## src/rtl/alu_request_arbiter.sv

```systemverilog
// Two-port round-robin arbiter/sequencer sharing one combinational 32-bit ALU.
// Optional zero-flag cross-check enabled by defining ALU_ARB_ZERO_CHECK_EN.
package alu_request_arbiter_pkg;
  localparam int unsigned DATA_W = 32;
  localparam int unsigned CMD_W  = 3;

  typedef struct packed {
    logic [DATA_W-1:0] opa;
    logic [DATA_W-1:0] opb;
    logic [CMD_W-1:0]  cmd;
  } alu_req_t;

  typedef struct packed {
    logic [DATA_W-1:0] result;
    logic              carryout;
    logic              zero;
    logic              overflow;
  } alu_rsp_t;
endpackage

module alu_request_arbiter
  import alu_request_arbiter_pkg::*;
#(
  parameter int unsigned ALU_LATENCY = 1
) (
  input  logic              clk,
  input  logic              reset_n,
  input  logic              req_valid_a,
  input  logic              req_valid_b,
  output logic              req_ready_a,
  output logic              req_ready_b,
  input  logic [DATA_W-1:0] req_opa_a,
  input  logic [DATA_W-1:0] req_opb_a,
  input  logic [DATA_W-1:0] req_opa_b,
  input  logic [DATA_W-1:0] req_opb_b,
  input  logic [CMD_W-1:0]  req_cmd_a,
  input  logic [CMD_W-1:0]  req_cmd_b,
  output logic              rsp_valid_a,
  output logic              rsp_valid_b,
  input  logic              rsp_ready_a,
  input  logic              rsp_ready_b,
  output logic [DATA_W-1:0] rsp_result,
  output logic              rsp_carryout,
  output logic              rsp_zero,
  output logic              rsp_overflow,
  output logic [DATA_W-1:0] alu_opa,
  output logic [DATA_W-1:0] alu_opb,
  output logic [CMD_W-1:0]  alu_cmd,
  input  logic [DATA_W-1:0] alu_result,
  input  logic              alu_carryout,
  input  logic              alu_zero,
  input  logic              alu_overflow,
  output logic              zero_err
);

  localparam int unsigned CNT_W = 4;

  typedef enum logic [1:0] {IDLE, WAIT, RESP} state_t;

  state_t     state, state_nxt;
  logic       prio;   // 0 = A has priority, 1 = B
  logic       owner;  // 0 = A owns the in-flight op, 1 = B
  logic [CNT_W-1:0] cnt;
  alu_req_t   op_q;
  alu_rsp_t   rsp_q;
  alu_req_t   req_a_c, req_b_c;
  logic       grant_a_c, grant_b_c, capture_c, done_c;

  assign req_a_c = '{opa: req_opa_a, opb: req_opb_a, cmd: req_cmd_a};
  assign req_b_c = '{opa: req_opa_b, opb: req_opb_b, cmd: req_cmd_b};

  // State register
  always_ff @(posedge clk or negedge reset_n) begin
    if (!reset_n) state <= IDLE;
    else          state <= state_nxt;
  end

  // Arbitration and sequencing
  always_comb begin
    state_nxt = state;
    grant_a_c = 1'b0;
    grant_b_c = 1'b0;
    capture_c = 1'b0;
    done_c    = 1'b0;
    case (state)
      IDLE: begin
        if (req_valid_a && (!req_valid_b || !prio)) grant_a_c = 1'b1;
        else if (req_valid_b)                        grant_b_c = 1'b1;
        if (grant_a_c || grant_b_c) state_nxt = WAIT;
      end
      WAIT: begin
        if (cnt == CNT_W'(1)) begin
          capture_c = 1'b1;
          state_nxt = RESP;
        end
      end
      RESP: begin
        if (owner ? rsp_ready_b : rsp_ready_a) begin
          done_c    = 1'b1;
          state_nxt = IDLE;
        end
      end
      default: state_nxt = IDLE;
    endcase
  end

  // Ready is forced low while reset is asserted so all outputs read 0
  assign req_ready_a = grant_a_c & reset_n;
  assign req_ready_b = grant_b_c & reset_n;

  // Operand latch, latency counter, response capture, round-robin pointer
  always_ff @(posedge clk or negedge reset_n) begin
    if (!reset_n) begin
      prio        <= 1'b0;
      owner       <= 1'b0;
      cnt         <= '0;
      op_q        <= '0;
      rsp_q       <= '0;
      rsp_valid_a <= 1'b0;
      rsp_valid_b <= 1'b0;
    end else begin
      if (grant_a_c || grant_b_c) begin
        op_q  <= grant_b_c ? req_b_c : req_a_c;
        owner <= grant_b_c;
        cnt   <= CNT_W'(ALU_LATENCY);
      end else if (state == WAIT) begin
        cnt <= cnt - CNT_W'(1);
      end
      if (capture_c) begin
        rsp_q       <= '{result: alu_result, carryout: alu_carryout,
                         zero: alu_zero, overflow: alu_overflow};
        rsp_valid_a <= ~owner;
        rsp_valid_b <= owner;
      end
      if (done_c) begin
        rsp_valid_a <= 1'b0;
        rsp_valid_b <= 1'b0;
        prio        <= ~owner;
      end
    end
  end

  assign alu_opa      = op_q.opa;
  assign alu_opb      = op_q.opb;
  assign alu_cmd      = op_q.cmd;
  assign rsp_result   = rsp_q.result;
  assign rsp_carryout = rsp_q.carryout;
  assign rsp_zero     = rsp_q.zero;
  assign rsp_overflow = rsp_q.overflow;

`ifdef ALU_ARB_ZERO_CHECK_EN
  logic zero_err_q;

  // Sticky flag: ALU zero output disagrees with its own result at capture
  always_ff @(posedge clk or negedge reset_n) begin
    if (!reset_n)
      zero_err_q <= 1'b0;
    else if (capture_c && ((alu_result == '0) != alu_zero))
      zero_err_q <= 1'b1;
  end

  assign zero_err = zero_err_q;
`else
  assign zero_err = 1'b0;
`endif

endmodule

```

## config.mk

```make
export PLATFORM = asap7
export DESIGN_NAME = alu_request_arbiter
export DESIGN_NICKNAME = d
export VERILOG_FILES = /design/src/rtl/alu_request_arbiter.sv
export SDC_FILE = /design/constraint.sdc
export NUM_CORES = 1
export LEC_CHECK = 0
export ABC_AREA = 1
export BUFFER_PORTS_ARGS = -buffer_cell BUFx4_ASAP7_75t_R
export CAP_MARGIN = 20
export CORE_MARGIN = 1.5
export CORE_UTILIZATION = 31
export CORNER = TC
export DETAILED_ROUTE_END_ITERATION = 8
export PLACE_DENSITY = 0.6
export SLEW_MARGIN = 20
export SYNTH_ARGS = -nofsm -noshare
export SYNTH_HDL_FRONTEND = slang
export SYNTH_SLANG_ARGS = --single-unit
```

## constraint.sdc

```tcl
# times in ps, capacitances in fF
create_clock -name clk -period 270 [get_ports clk]
set_clock_uncertainty 10 [all_clocks]
set_input_delay 67.5 -clock clk [delete_from_list [all_inputs] [get_ports clk]]
set_output_delay 67.5 -clock clk [all_outputs]
set_load 2 [all_outputs]
```

==> metrics.log, run 1 <==
INFO  metric result_of_the_run = finished with violations
INFO  metric violations = negative setup slack
INFO  metric seq_area_frac_synth = 43.9%
INFO  metric clock_tree.buffer_depth = 2
INFO  metric achievable_clock_frequency = 3120 MHz
INFO  metric first_global_vias = 6,714
INFO  metric reg2regPathDepth = 10
INFO  metric dr.pass1.iters = 3
INFO  metric min-delay-start = alu_zero
INFO  metric whs_path_depth = 3
INFO  metric antenna-diode-count = 0
INFO  metric drt_iter0_markers = 86
INFO  metric drt-vias-per-instance = 5.78
INFO  metric power.leakage = 106 nW
INFO  metric gr-total-overflow = 0
INFO  metric finalCriticalPeriod = 320 ps
INFO  metric timing.final.setup_violations = 23
INFO  metric floorplan.initialDensity = 31.8%
INFO  metric die_area = 427 um^2
INFO  metric core-area = 304 um^2
INFO  metric setup_ws = -50.3 ps
INFO  metric final_cell_area = 144 um^2
INFO  metric timing.hold.ws = 5.49 ps
INFO  metric hold-path-endpoint = rsp_zero
INFO  metric placed_area = 135 um^2
INFO  metric power.ir.vdd_worst = 0.00784 V
INFO  metric design.portCount = 282
INFO  metric worst_r2r_endpoint = alu_opb[23]
INFO  metric synth_cell_types = 19
INFO  metric rsz0062_at_grt = yes
INFO  metric grt_pass1_wl = 3810 um
INFO  metric cts.clk_slew.worst_paths = 36 ps
INFO  metric die_h = 20.7 um
INFO  metric ys.flop_type = DFFASRHQNx1_ASAP7_75t_R
INFO  metric finalPower = 3.41 mW
INFO  metric critical_path_arrival = 243 ps
INFO  metric synth_top_area_cell = DFFASRHQNx1_ASAP7_75t_R
INFO  metric timing.critical_path.to_type = output pin
INFO  metric cap_violations = 0
INFO  metric globalplace.congestion = 0.545
INFO  metric fin_util = 47.4%
INFO  metric synth.ff_latch_count = 112
INFO  metric place_worst_setup_slack = -7.72 ps
INFO  metric drive_gt1_share = 36.3%
INFO  metric wl_per_cell = 2.08 um
INFO  metric yosys-top-cells-area = DFFASRHQNx1_ASAP7_75t_R (44%), NAND3x1_ASAP7_75t_R (23%), NAND2x1_ASAP7_75t_R (16%)
INFO  metric timing_hold_violations_final = 0
INFO  metric drt_wl_total = 2570 um
INFO  metric insertion_delay = 70 ps
INFO  metric r2r_setup_slack = -4 ps
INFO  metric final_max_slew_viol_count = 0
INFO  metric remaining_drc_errors = 0
INFO  metric hpwl = 1970 um
INFO  metric tritoncts.num_buffers = 9
INFO  metric syn_inst = 680
INFO  metric maximum_fanout_along_the_worst_path = 2
INFO  metric critical_path.reg2reg.startpoint = state[0]
INFO  metric htree_num_levels = 3
INFO  metric num_vias = 7,153
INFO  metric worstSetupStartpointType = flop
INFO  metric synth_async_sr_flop_share = 100%
INFO  metric synth_area_per_cell = 0.142 um^2
INFO  metric timing_worst_setup_path_type = flop to output pin
INFO  metric final_nets = 1,279
INFO  metric fillers = 1,600
INFO  metric yosys.area.top_type_share = 43.9%
INFO  metric max-slew-margin-rel = 51.4%
INFO  metric seq_area = 42.5 um^2
INFO  metric detail-route-antenna-nets = 0
INFO  metric worst_hold_path_type = input port to flop
INFO  metric tritoncts = built
INFO  metric grt.total_usage = 7.08%
INFO  metric grt_max_degree = 76
INFO  metric worstPathRequired = 193 ps
INFO  metric cts_root_buffer = BUFx4_ASAP7_75t_R
INFO  metric final_min_period_over_clock_period = 119%
INFO  metric mappedNetlistArea = 96.8 um^2
INFO  metric worst-slew-pin-transition = 155 ps
INFO  metric powerDensity = 23,600 mW/mm^2
INFO  metric synth.yosys.warnings = 1
INFO  metric area.growth.synth_to_final = 49.1%
INFO  metric cts.sink_count = 112
INFO  metric floorplan.rows = 64
INFO  metric multi_input_comb_area = 46.4 um^2
INFO  metric count_of_input_and_output_buffers = 280
INFO  metric die_w = 20.7 um
[placed cells by master, fill, tap and decap left out, types with 12 or more instances in the layout]
cell,count
BUFx12f_ASAP7_75t_R,12
BUFx3_ASAP7_75t_R,19
NAND3x1_ASAP7_75t_R,135
DFFASRHQNx1_ASAP7_75t_R,112
BUFx6f_ASAP7_75t_R,24
BUFx4_ASAP7_75t_R,287
TIEHIx1_ASAP7_75t_R,112
NAND2x1_ASAP7_75t_R,154
INVx2_ASAP7_75t_R,12
NAND2x2_ASAP7_75t_R,23
INVx1_ASAP7_75t_R,139
OAI21x1_ASAP7_75t_R,40
[timing repair]
| item | CTS | global route |
|---|---|---|
| endpoints found under the hold margin | 0 | 3 |
| setup buffers | 5 | 10 |
| gates cloned | 0 | 8 |
| gates resized for setup | 7 | 76 |
| hold buffers | 0 | 3 |
| endpoints found under the setup margin | 2 | 102 |
| pin swaps | 3 | 13 |
[where the power goes]
| part | leakage (nW) | switching (mW) | internal, mW | total [mW] |
|---|---|---|---|---|
| Combinational | 84.4 | 1.20 | 1.01 | 2.21 |
| Sequential | 19.2 | 0.0843 | 0.842 | 0.927 |
| Clock | 2.19 | 0.181 | 0.0936 | 0.275 |
[cells in the mapped netlist (all sizes together) (2+ instances only)]
master,count
NAND3,139
BUF,38
AO21,3
INV,153
OAI21,40
AOI21,2
AND3,2
NOR2,4
NAND2,177
AND2,2
OA21,3
DFFASRHQN,112
[how the worst max path moves through the flow]
| stage | start | endpoint | cells past startpoint |
|---|---|---|---|
| 2_1_floorplan | state[0] | req_ready_a | 5 |
| 3_3_place_gp | req_valid_b | req_ready_b | 6 |
| 3_5_place_dp | req_valid_b | req_ready_b | 6 |
| 4_1_cts | state[0] | req_ready_b | 5 |
| 5_1_grt | state[0] | req_ready_b | 5 |
| 6_report | state[0] | req_ready_b | 5 |
[per-stage QoR]
step / instances / TNS (ps)
detailed placement: 1195 / -7.72
finish: 1237 / -123
CTS: 1216 / -108
floorplan: 791 / -0.852
global route: 1237 / -574
global placement: 1195 / -9.22
[area by class of cell]
cell class,count,area share (%)
Multi-Input combinational cell,375,32.2
Sequential cell,112,29.4
Timing Repair Buffer,340,26.2
Inverter,153,4.81
Tie cell,113,3.43
Tap cell,128,2.59
Clock buffer,11,0.829
Clock inverter,5,0.546
[flip-flops by register name, indices dropped and copies added (netlist names)]
register      cells
state             2
rsp_overflow      1
prio              1
rsp_valid_b       1
cnt               4
rsp_carryout      1
rsp_result       32
alu_cmd           3
owner             1
rsp_valid_a       1
rsp_zero          1
alu_opa          32
alu_opb          32
[routing by layer]
layer / vias up / routed length, um / track usage (%) / share of wire (%)
M4: 161 / 379 / 5.12 / 15
M5: 0 / 191 / 3.26 / 7.4
M6: 0 / 0 / 0 / 0
M2: 3791 / 921 / 14.7 / 36
M1: 2775 / - / - / -
M7: - / 0 / 0 / 0
M3: 426 / 1080 / 12.2 / 42
[cells by family (layout without fill, tap and decap cells)]
group | Yosys count | count (layout) | share of synthesized area, %
buffers and inverters | 191 | 509 | 10.1
and+or+nand+nor | 325 | 325 | 40.0
DFF | 112 | 112 | 43.9
AOI/OAI and AO/OA | 50 | 50 | 5.98
other | 2 | 113 | 0.0904
[critical path, stage by stage (launching register included)]
cell	delay, ps
DFFASRHQNx1_ASAP7_75t_R	70
NAND2x1_ASAP7_75t_R	22
AOI211x1_ASAP7_75t_R	20
BUFx6f_ASAP7_75t_R	26
AND2x4_ASAP7_75t_R	18
BUFx6f_ASAP7_75t_R	17
Power figures use the tool's default switching activity.
==> inputs of run 2 (changes only) <==
CORE_MARGIN = 1   (was 1.5)
HOLD_SLACK_MARGIN = 12.0   (was unset)
==> metrics.log, run 2 (synthesis gave the netlist of run 1 again) <==
INFO  metric result_of_the_run = finished with violations
INFO  metric violations = negative setup slack
INFO  metric rsz0062_at_grt = yes
INFO  metric finalCriticalPeriod = 310 ps
INFO  metric floorplan.initialDensity = 31.3%
INFO  metric num_vias = 7,577
INFO  metric tritoncts.num_buffers = 9
INFO  metric final_max_slew_viol_count = 0
INFO  metric area.growth.synth_to_final = 55.0%
INFO  metric post_layout_nonfiller_instances = 1,350
INFO  metric mostFrequentLayoutCell = BUFx4_ASAP7_75t_R
INFO  metric floorplan.rows = 65
INFO  metric timing_worst_setup_path_type = flop to output pin
INFO  metric whs_path_depth = 3
INFO  metric layout.cells.most_common_list = BUFx4_ASAP7_75t_R (287), NAND2x1_ASAP7_75t_R (157), INVx1_ASAP7_75t_R (142)
INFO  metric timing.critical_path.to_type = output pin
INFO  metric tritoncts = built
INFO  metric cap_violations = 0
INFO  metric worstPathRequired = 193 ps
INFO  metric power.ir.vdd_worst = 0.00747 V
INFO  metric insertion_delay = 68 ps
INFO  metric die_w = 19.7 um
INFO  metric cts_root_buffer = BUFx4_ASAP7_75t_R
INFO  metric timing_hold_violations_final = 0
INFO  metric final_nets = 1,390
INFO  metric drive_gt1_share = 41.6%
INFO  metric worstSetupPathDepth = 5
INFO  metric drt_iter0_markers = 82
INFO  metric count_of_input_and_output_buffers = 280
INFO  metric drt_wl_total = 2460 um
INFO  metric finalPower = 3.31 mW
INFO  metric die_h = 19.7 um
INFO  metric max-slew-margin-rel = 37.6%
INFO  metric power.leakage = 108 nW
INFO  metric timing.final.setup_violations = 28
INFO  metric gr-total-overflow = 0
INFO  metric grt_max_degree = 60
INFO  metric detail-route-antenna-nets = 0
INFO  metric worst-slew-pin-transition = 200 ps
INFO  metric post-place-cells = 1,189
INFO  metric path_cells = NAND2x1, BUFx3, INVx3, AND3x1, BUFx6f
INFO  metric core-area = 309 um^2
INFO  metric grt.total_usage = 7.67%
INFO  metric path_delay_family = flip-flops
INFO  metric powerDensity = 22,100 mW/mm^2
INFO  metric reg2regPathDepth = 10
INFO  metric critical_path_arrival = 232 ps
INFO  metric worst_hold_path_type = input port to flop
INFO  metric drt-vias-per-instance = 5.61
INFO  metric die_area = 387 um^2
INFO  metric remaining_drc_errors = 0
INFO  metric maximum_fanout_along_the_worst_path = 2
INFO  metric fin_util = 48.6%
INFO  metric design.portCount = 282
INFO  metric cts.sink_count = 112
INFO  metric clock_tree.buffer_depth = 2
INFO  metric critical_path.n_buffers_inverters = 3
INFO  metric worstSetupStartpointType = flop
INFO  metric final_min_period_over_clock_period = 115%
INFO  metric antenna-diode-count = 0
INFO  metric place_worst_setup_slack = -6.64 ps
INFO  metric setup_ws = -39.6 ps
INFO  metric htree_num_levels = 3
INFO  metric crit_path_top_delay_cell = DFFASRHQNx1_ASAP7_75t_R
INFO  metric hpwl = 1820 um
INFO  metric dr.pass1.iters = 4
INFO  metric grt_pass1_wl = 3770 um
INFO  metric cts.clk_slew.worst_paths = 36 ps
INFO  metric wl_per_cell = 1.82 um
INFO  metric globalplace.congestion = 0.545
INFO  metric critical_path.max_stage_delay = 67 ps
INFO  metric timing.hold.ws = 15.2 ps
INFO  metric first_global_vias = 7,309
INFO  metric achievable_clock_frequency = 3230 MHz
run 2: layer usage:
metal	global-route usage (%)	up-vias	wire, um
M1	-	2998	-
M2	16.2	3980	915
M3	14.2	456	1090
M4	4.44	143	318
M5	2.93	0	136
M6	0	0	0
M7	0	-	0
run 2: worst reg2reg max path, stage delays in order, from the launching register on:
cell and delay, ps:
DFFASRHQNx1_ASAP7_75t_R 69, NAND2x1_ASAP7_75t_R 24, BUFx3_ASAP7_75t_R 23, INVx3_ASAP7_75t_R 6
BUFx3_ASAP7_75t_R 21, OAI21x1_ASAP7_75t_R 19, BUFx6f_ASAP7_75t_R 31, BUFx3_ASAP7_75t_R 20
BUFx6f_ASAP7_75t_R 20, NAND2x1_ASAP7_75t_R 13, NAND3x1_ASAP7_75t_R 13
run 2: where the power goes:
group | internal (mW) | total, mW | switching, mW
Sequential | 0.842 | 0.926 | 0.0838
Clock | 0.0933 | 0.273 | 0.180
Combinational | 0.941 | 2.11 | 1.17
run 2: what timing repair did:
item | CTS | global route
gates resized for setup | 4 | 62
pin swaps | 4 | 6
hold endpoints to repair | 82 | 49
hold buffers | 73 | 54
gates cloned | 0 | 6
setup endpoints to repair | 2 | 58
setup buffers | 5 | 7
run 2: worst paths after layout:
| path | start | end | slack (ps) |
|---|---|---|---|
| worst min-delay path | req_opa_a[20] | alu_opa[20] | 15 |
| worst min register to register | rsp_valid_a | rsp_valid_a | 45 |
| min in group asynchronous | reset_n | rsp_result[19] | 27 |
| max in group asynchronous | reset_n | alu_cmd[2] | 136 |
| worst max-delay path | state[0] | req_ready_a | -40 |
| worst max register to register | state[1] | alu_opa[26] | -17 |
run 2: final cells by class:
type / count / area, um^2
well taps: 130 / 3.79
inverters: 153 / 6.87
multi-input cells: 375 / 46.1
tie cells: 113 / 4.94
repair buffers: 451 / 44.0
clock inverters: 5 / 0.583
flip-flops and latches: 112 / 42.5
fillers: 1565 / 159
clock buffers: 11 / 1.20
run 2: metrics by stage:
step                setup TNS (ps)  instance area [um^2]
finish                        -318                   150
global route                  -959                   150
CTS                          -76.2                   142
detailed placement            -247                   134
global placement             -99.7                   134
floorplan                   -0.852                   102
==> inputs of run 3 (changes only) <==
ABC_AREA = unset   (was 1)
PLACE_DENSITY = 0.63   (was 0.6)
SLEW_MARGIN = 5   (was 20)
==> metrics.log, run 3 <==
INFO  metric result_of_the_run = finished with violations
INFO  metric violations = negative setup slack
INFO  metric final_min_period_over_clock_period = 118%
INFO  metric cts_root_buffer = BUFx4_ASAP7_75t_R
INFO  metric timing_worst_setup_path_type = flop to output pin
INFO  metric crit_path_top_delay_cell = DFFASRHQNx1_ASAP7_75t_R
INFO  metric core-area = 241 um^2
INFO  metric critical_path.max_stage_delay = 69 ps
INFO  metric area.growth.synth_to_final = 59.7%
INFO  metric cap_violations = 0
INFO  metric worstPathRequired = 193 ps
INFO  metric rsz0062_at_grt = yes
INFO  metric synth_async_sr_flop_share = 100%
INFO  metric setup.worst_path.start = state[0]
INFO  metric htree_num_levels = 3
INFO  metric gr-total-overflow = 0
INFO  metric final_max_slew_viol_count = 0
INFO  metric yosys-top-cells-area = DFFASRHQNx1_ASAP7_75t_R (56%), AO221x1_ASAP7_75t_R (9.5%), NOR2x1_ASAP7_75t_R (8.2%)
INFO  metric wl_per_cell = 2.03 um
INFO  metric worst-slew-pin-transition = 278 ps
INFO  metric remaining_drc_errors = 0
INFO  metric maximum_fanout_along_the_worst_path = 3
INFO  metric antenna-diode-count = 0
INFO  metric synth.ff_latch_count = 112
INFO  metric grt.total_usage = 8.17%
INFO  metric setup_ws = -47.5 ps
INFO  metric drt_wl_total = 2240 um
INFO  metric synth.yosys.warnings = 1
INFO  metric syn_inst = 496
INFO  metric timing.hold.ws = 13.2 ps
INFO  metric hpwl = 1580 um
INFO  metric die_area = 313 um^2
INFO  metric worstSetupStartpointType = flop
INFO  metric synthTopCellsByCount = DFFASRHQNx1_ASAP7_75t_R (112), INVx1_ASAP7_75t_R (111), NOR2x1_ASAP7_75t_R (72), AO221x1_ASAP7_75t_R (50), AND2x2_ASAP7_75t_R (38)
INFO  metric path_cells = AND2x4, OA211x2, AND2x4, BUFx6f
INFO  metric synth_cell_types = 29
INFO  metric final_nets = 1,160
INFO  metric mostFrequentLayoutCell = BUFx4_ASAP7_75t_R
INFO  metric fillers = 1,237
INFO  metric count_of_input_and_output_buffers = 280
INFO  metric critical_path_arrival = 240 ps
INFO  metric die_h = 17.7 um
INFO  metric timing.critical_path.to_type = output pin
INFO  metric globalplace.congestion = 0.554
INFO  metric synth_area_per_cell = 0.154 um^2
INFO  metric totalNegativeSetupSlack = -92.8 ps
INFO  metric tritoncts.num_buffers = 9
INFO  metric layout.cells.most_common_list = BUFx4_ASAP7_75t_R (287), DFFASRHQNx1_ASAP7_75t_R (112), TIEHIx1_ASAP7_75t_R (112)
INFO  metric detail-route-antenna-nets = 0
INFO  metric tritoncts = built
INFO  metric timing.final.setup_violations = 3
INFO  metric timing.critical_path.mode_cell = AND2x4_ASAP7_75t_R
INFO  metric max-slew-margin-rel = 13.0%
INFO  metric cts.clk_slew.worst_paths = 35 ps
INFO  metric mappedNetlistArea = 76.4 um^2
INFO  metric drive_gt1_share = 48.8%
INFO  metric finalCriticalPeriod = 318 ps
INFO  metric grt_max_degree = 113
INFO  metric insertion_delay = 69 ps
INFO  metric drt-vias-per-instance = 6.05
INFO  metric critical_path.reg2reg.startpoint = state[1]
INFO  metric design.portCount = 282
INFO  metric post-synth-top-count-cell = DFFASRHQNx1_ASAP7_75t_R
INFO  metric timing_hold_violations_final = 0
INFO  metric die_w = 17.7 um
INFO  metric drt_iter0_markers = 187
INFO  metric first_global_vias = 5,916
INFO  metric power.ir.vdd_worst = 0.00611 V
INFO  metric synth_top_area_cell = DFFASRHQNx1_ASAP7_75t_R
INFO  metric num_vias = 6,677
INFO  metric ys.flop_type = DFFASRHQNx1_ASAP7_75t_R
INFO  metric floorplan.initialDensity = 31.7%
INFO  metric floorplan.rows = 57
INFO  metric achievable_clock_frequency = 3150 MHz
INFO  metric dr.pass1.iters = 4
INFO  metric fin_util = 50.6%
INFO  metric power.leakage = 89.8 nW
INFO  metric cts.sink_count = 112
INFO  metric yosys.area.top_type_share = 55.6%
INFO  metric clock_tree.buffer_depth = 2
INFO  metric powerDensity = 22,700 mW/mm^2
INFO  metric seq_area_frac_synth = 55.6%
INFO  metric worst_hold_path_type = input port to async pin
INFO  metric grt_pass1_wl = 3280 um
run 3: metrics by stage:
stage               cells  instance area, um^2  power [mW]  setup slack [ps]
CTS                  1037                  117        2.76             -54.6
detailed placement    985                  112        2.46              5.16
finish               1104                  122        2.78             -47.5
floorplan             607                 81.3        1.90             -18.7
global route         1104                  122        2.88             -57.4
global placement      985                  112        2.45              8.96
run 3: report_power, final:
group / internal [mW] / switching, mW / total [mW]
Clock: 0.105 / 0.180 / 0.284
Sequential: 0.827 / 0.143 / 0.970
Combinational: 0.848 / 0.673 / 1.52
Total: 1.78 / 0.995 / 2.78
run 3: path summary, 6_finish.rpt:
path | slack (ps) | depth (start not counted) | endpoint
setup / recovery | -48 | 4 | req_ready_a
hold / removal | 13 | 2 | alu_opb[22]
setup reg to reg | -2 | 5 | alu_opb[7]
hold reg to reg | 52 | 1 | owner
max in group asynchronous | 138 | 2 | alu_opa[17]
min in group clk | 17 | 2 | alu_opa[8]
run 3: kinds of logic after synthesis:
logic type | Yosys count | share of synthesized area, %
buffers and inverters | 142 | 10.4
and+or+nand+nor | 121 | 14.1
AOI/OAI and AO/OA | 116 | 19.2
DFF | 112 | 55.6
xor gates and xnor gates | 3 | 0.630
other | 2 | 0.114
run 3: area by class of cell:
cell class | instances | area, um^2 | share of cell area [%]
flip-flops and latches | 112 | 42.5 | 34.8
clock buffers | 11 | 1.33 | 1.09
tie cells | 113 | 4.94 | 4.05
multi-input cells | 240 | 26.0 | 21.3
clock inverters | 5 | 0.773 | 0.633
well taps | 114 | 3.32 | 2.72
repair buffers | 398 | 38.4 | 31.4
inverters | 111 | 4.86 | 3.98
run 3: timing repair:
| action | CTS | global route |
|---|---|---|
| setup buffers | 2 | 4 |
| setup endpoints to repair | 2 | 52 |
| hold endpoints to repair | 32 | 56 |
| pin swaps | 4 | 9 |
| hold buffers | 34 | 62 |
| gates resized for setup | 2 | 7 |
| gates cloned | 0 | 1 |
run 3: layer usage:
layer  track usage, %  up-vias  wire, um
M6             0.0783        0         0
M1                  -     2478         -
M2               18.4     3488       814
M4               3.54      192       246
M7                  0        -         0
M3               14.0      519       974
M5               4.86        0       200
run 3: critical path, delay by kind of cell (launching register included):
family | cells | cell delay, ps
buffers and inverters | 1 | 16
and+or+nand+nor | 2 | 49
DFF | 1 | 69
AOI/OAI and AO/OA | 1 | 38
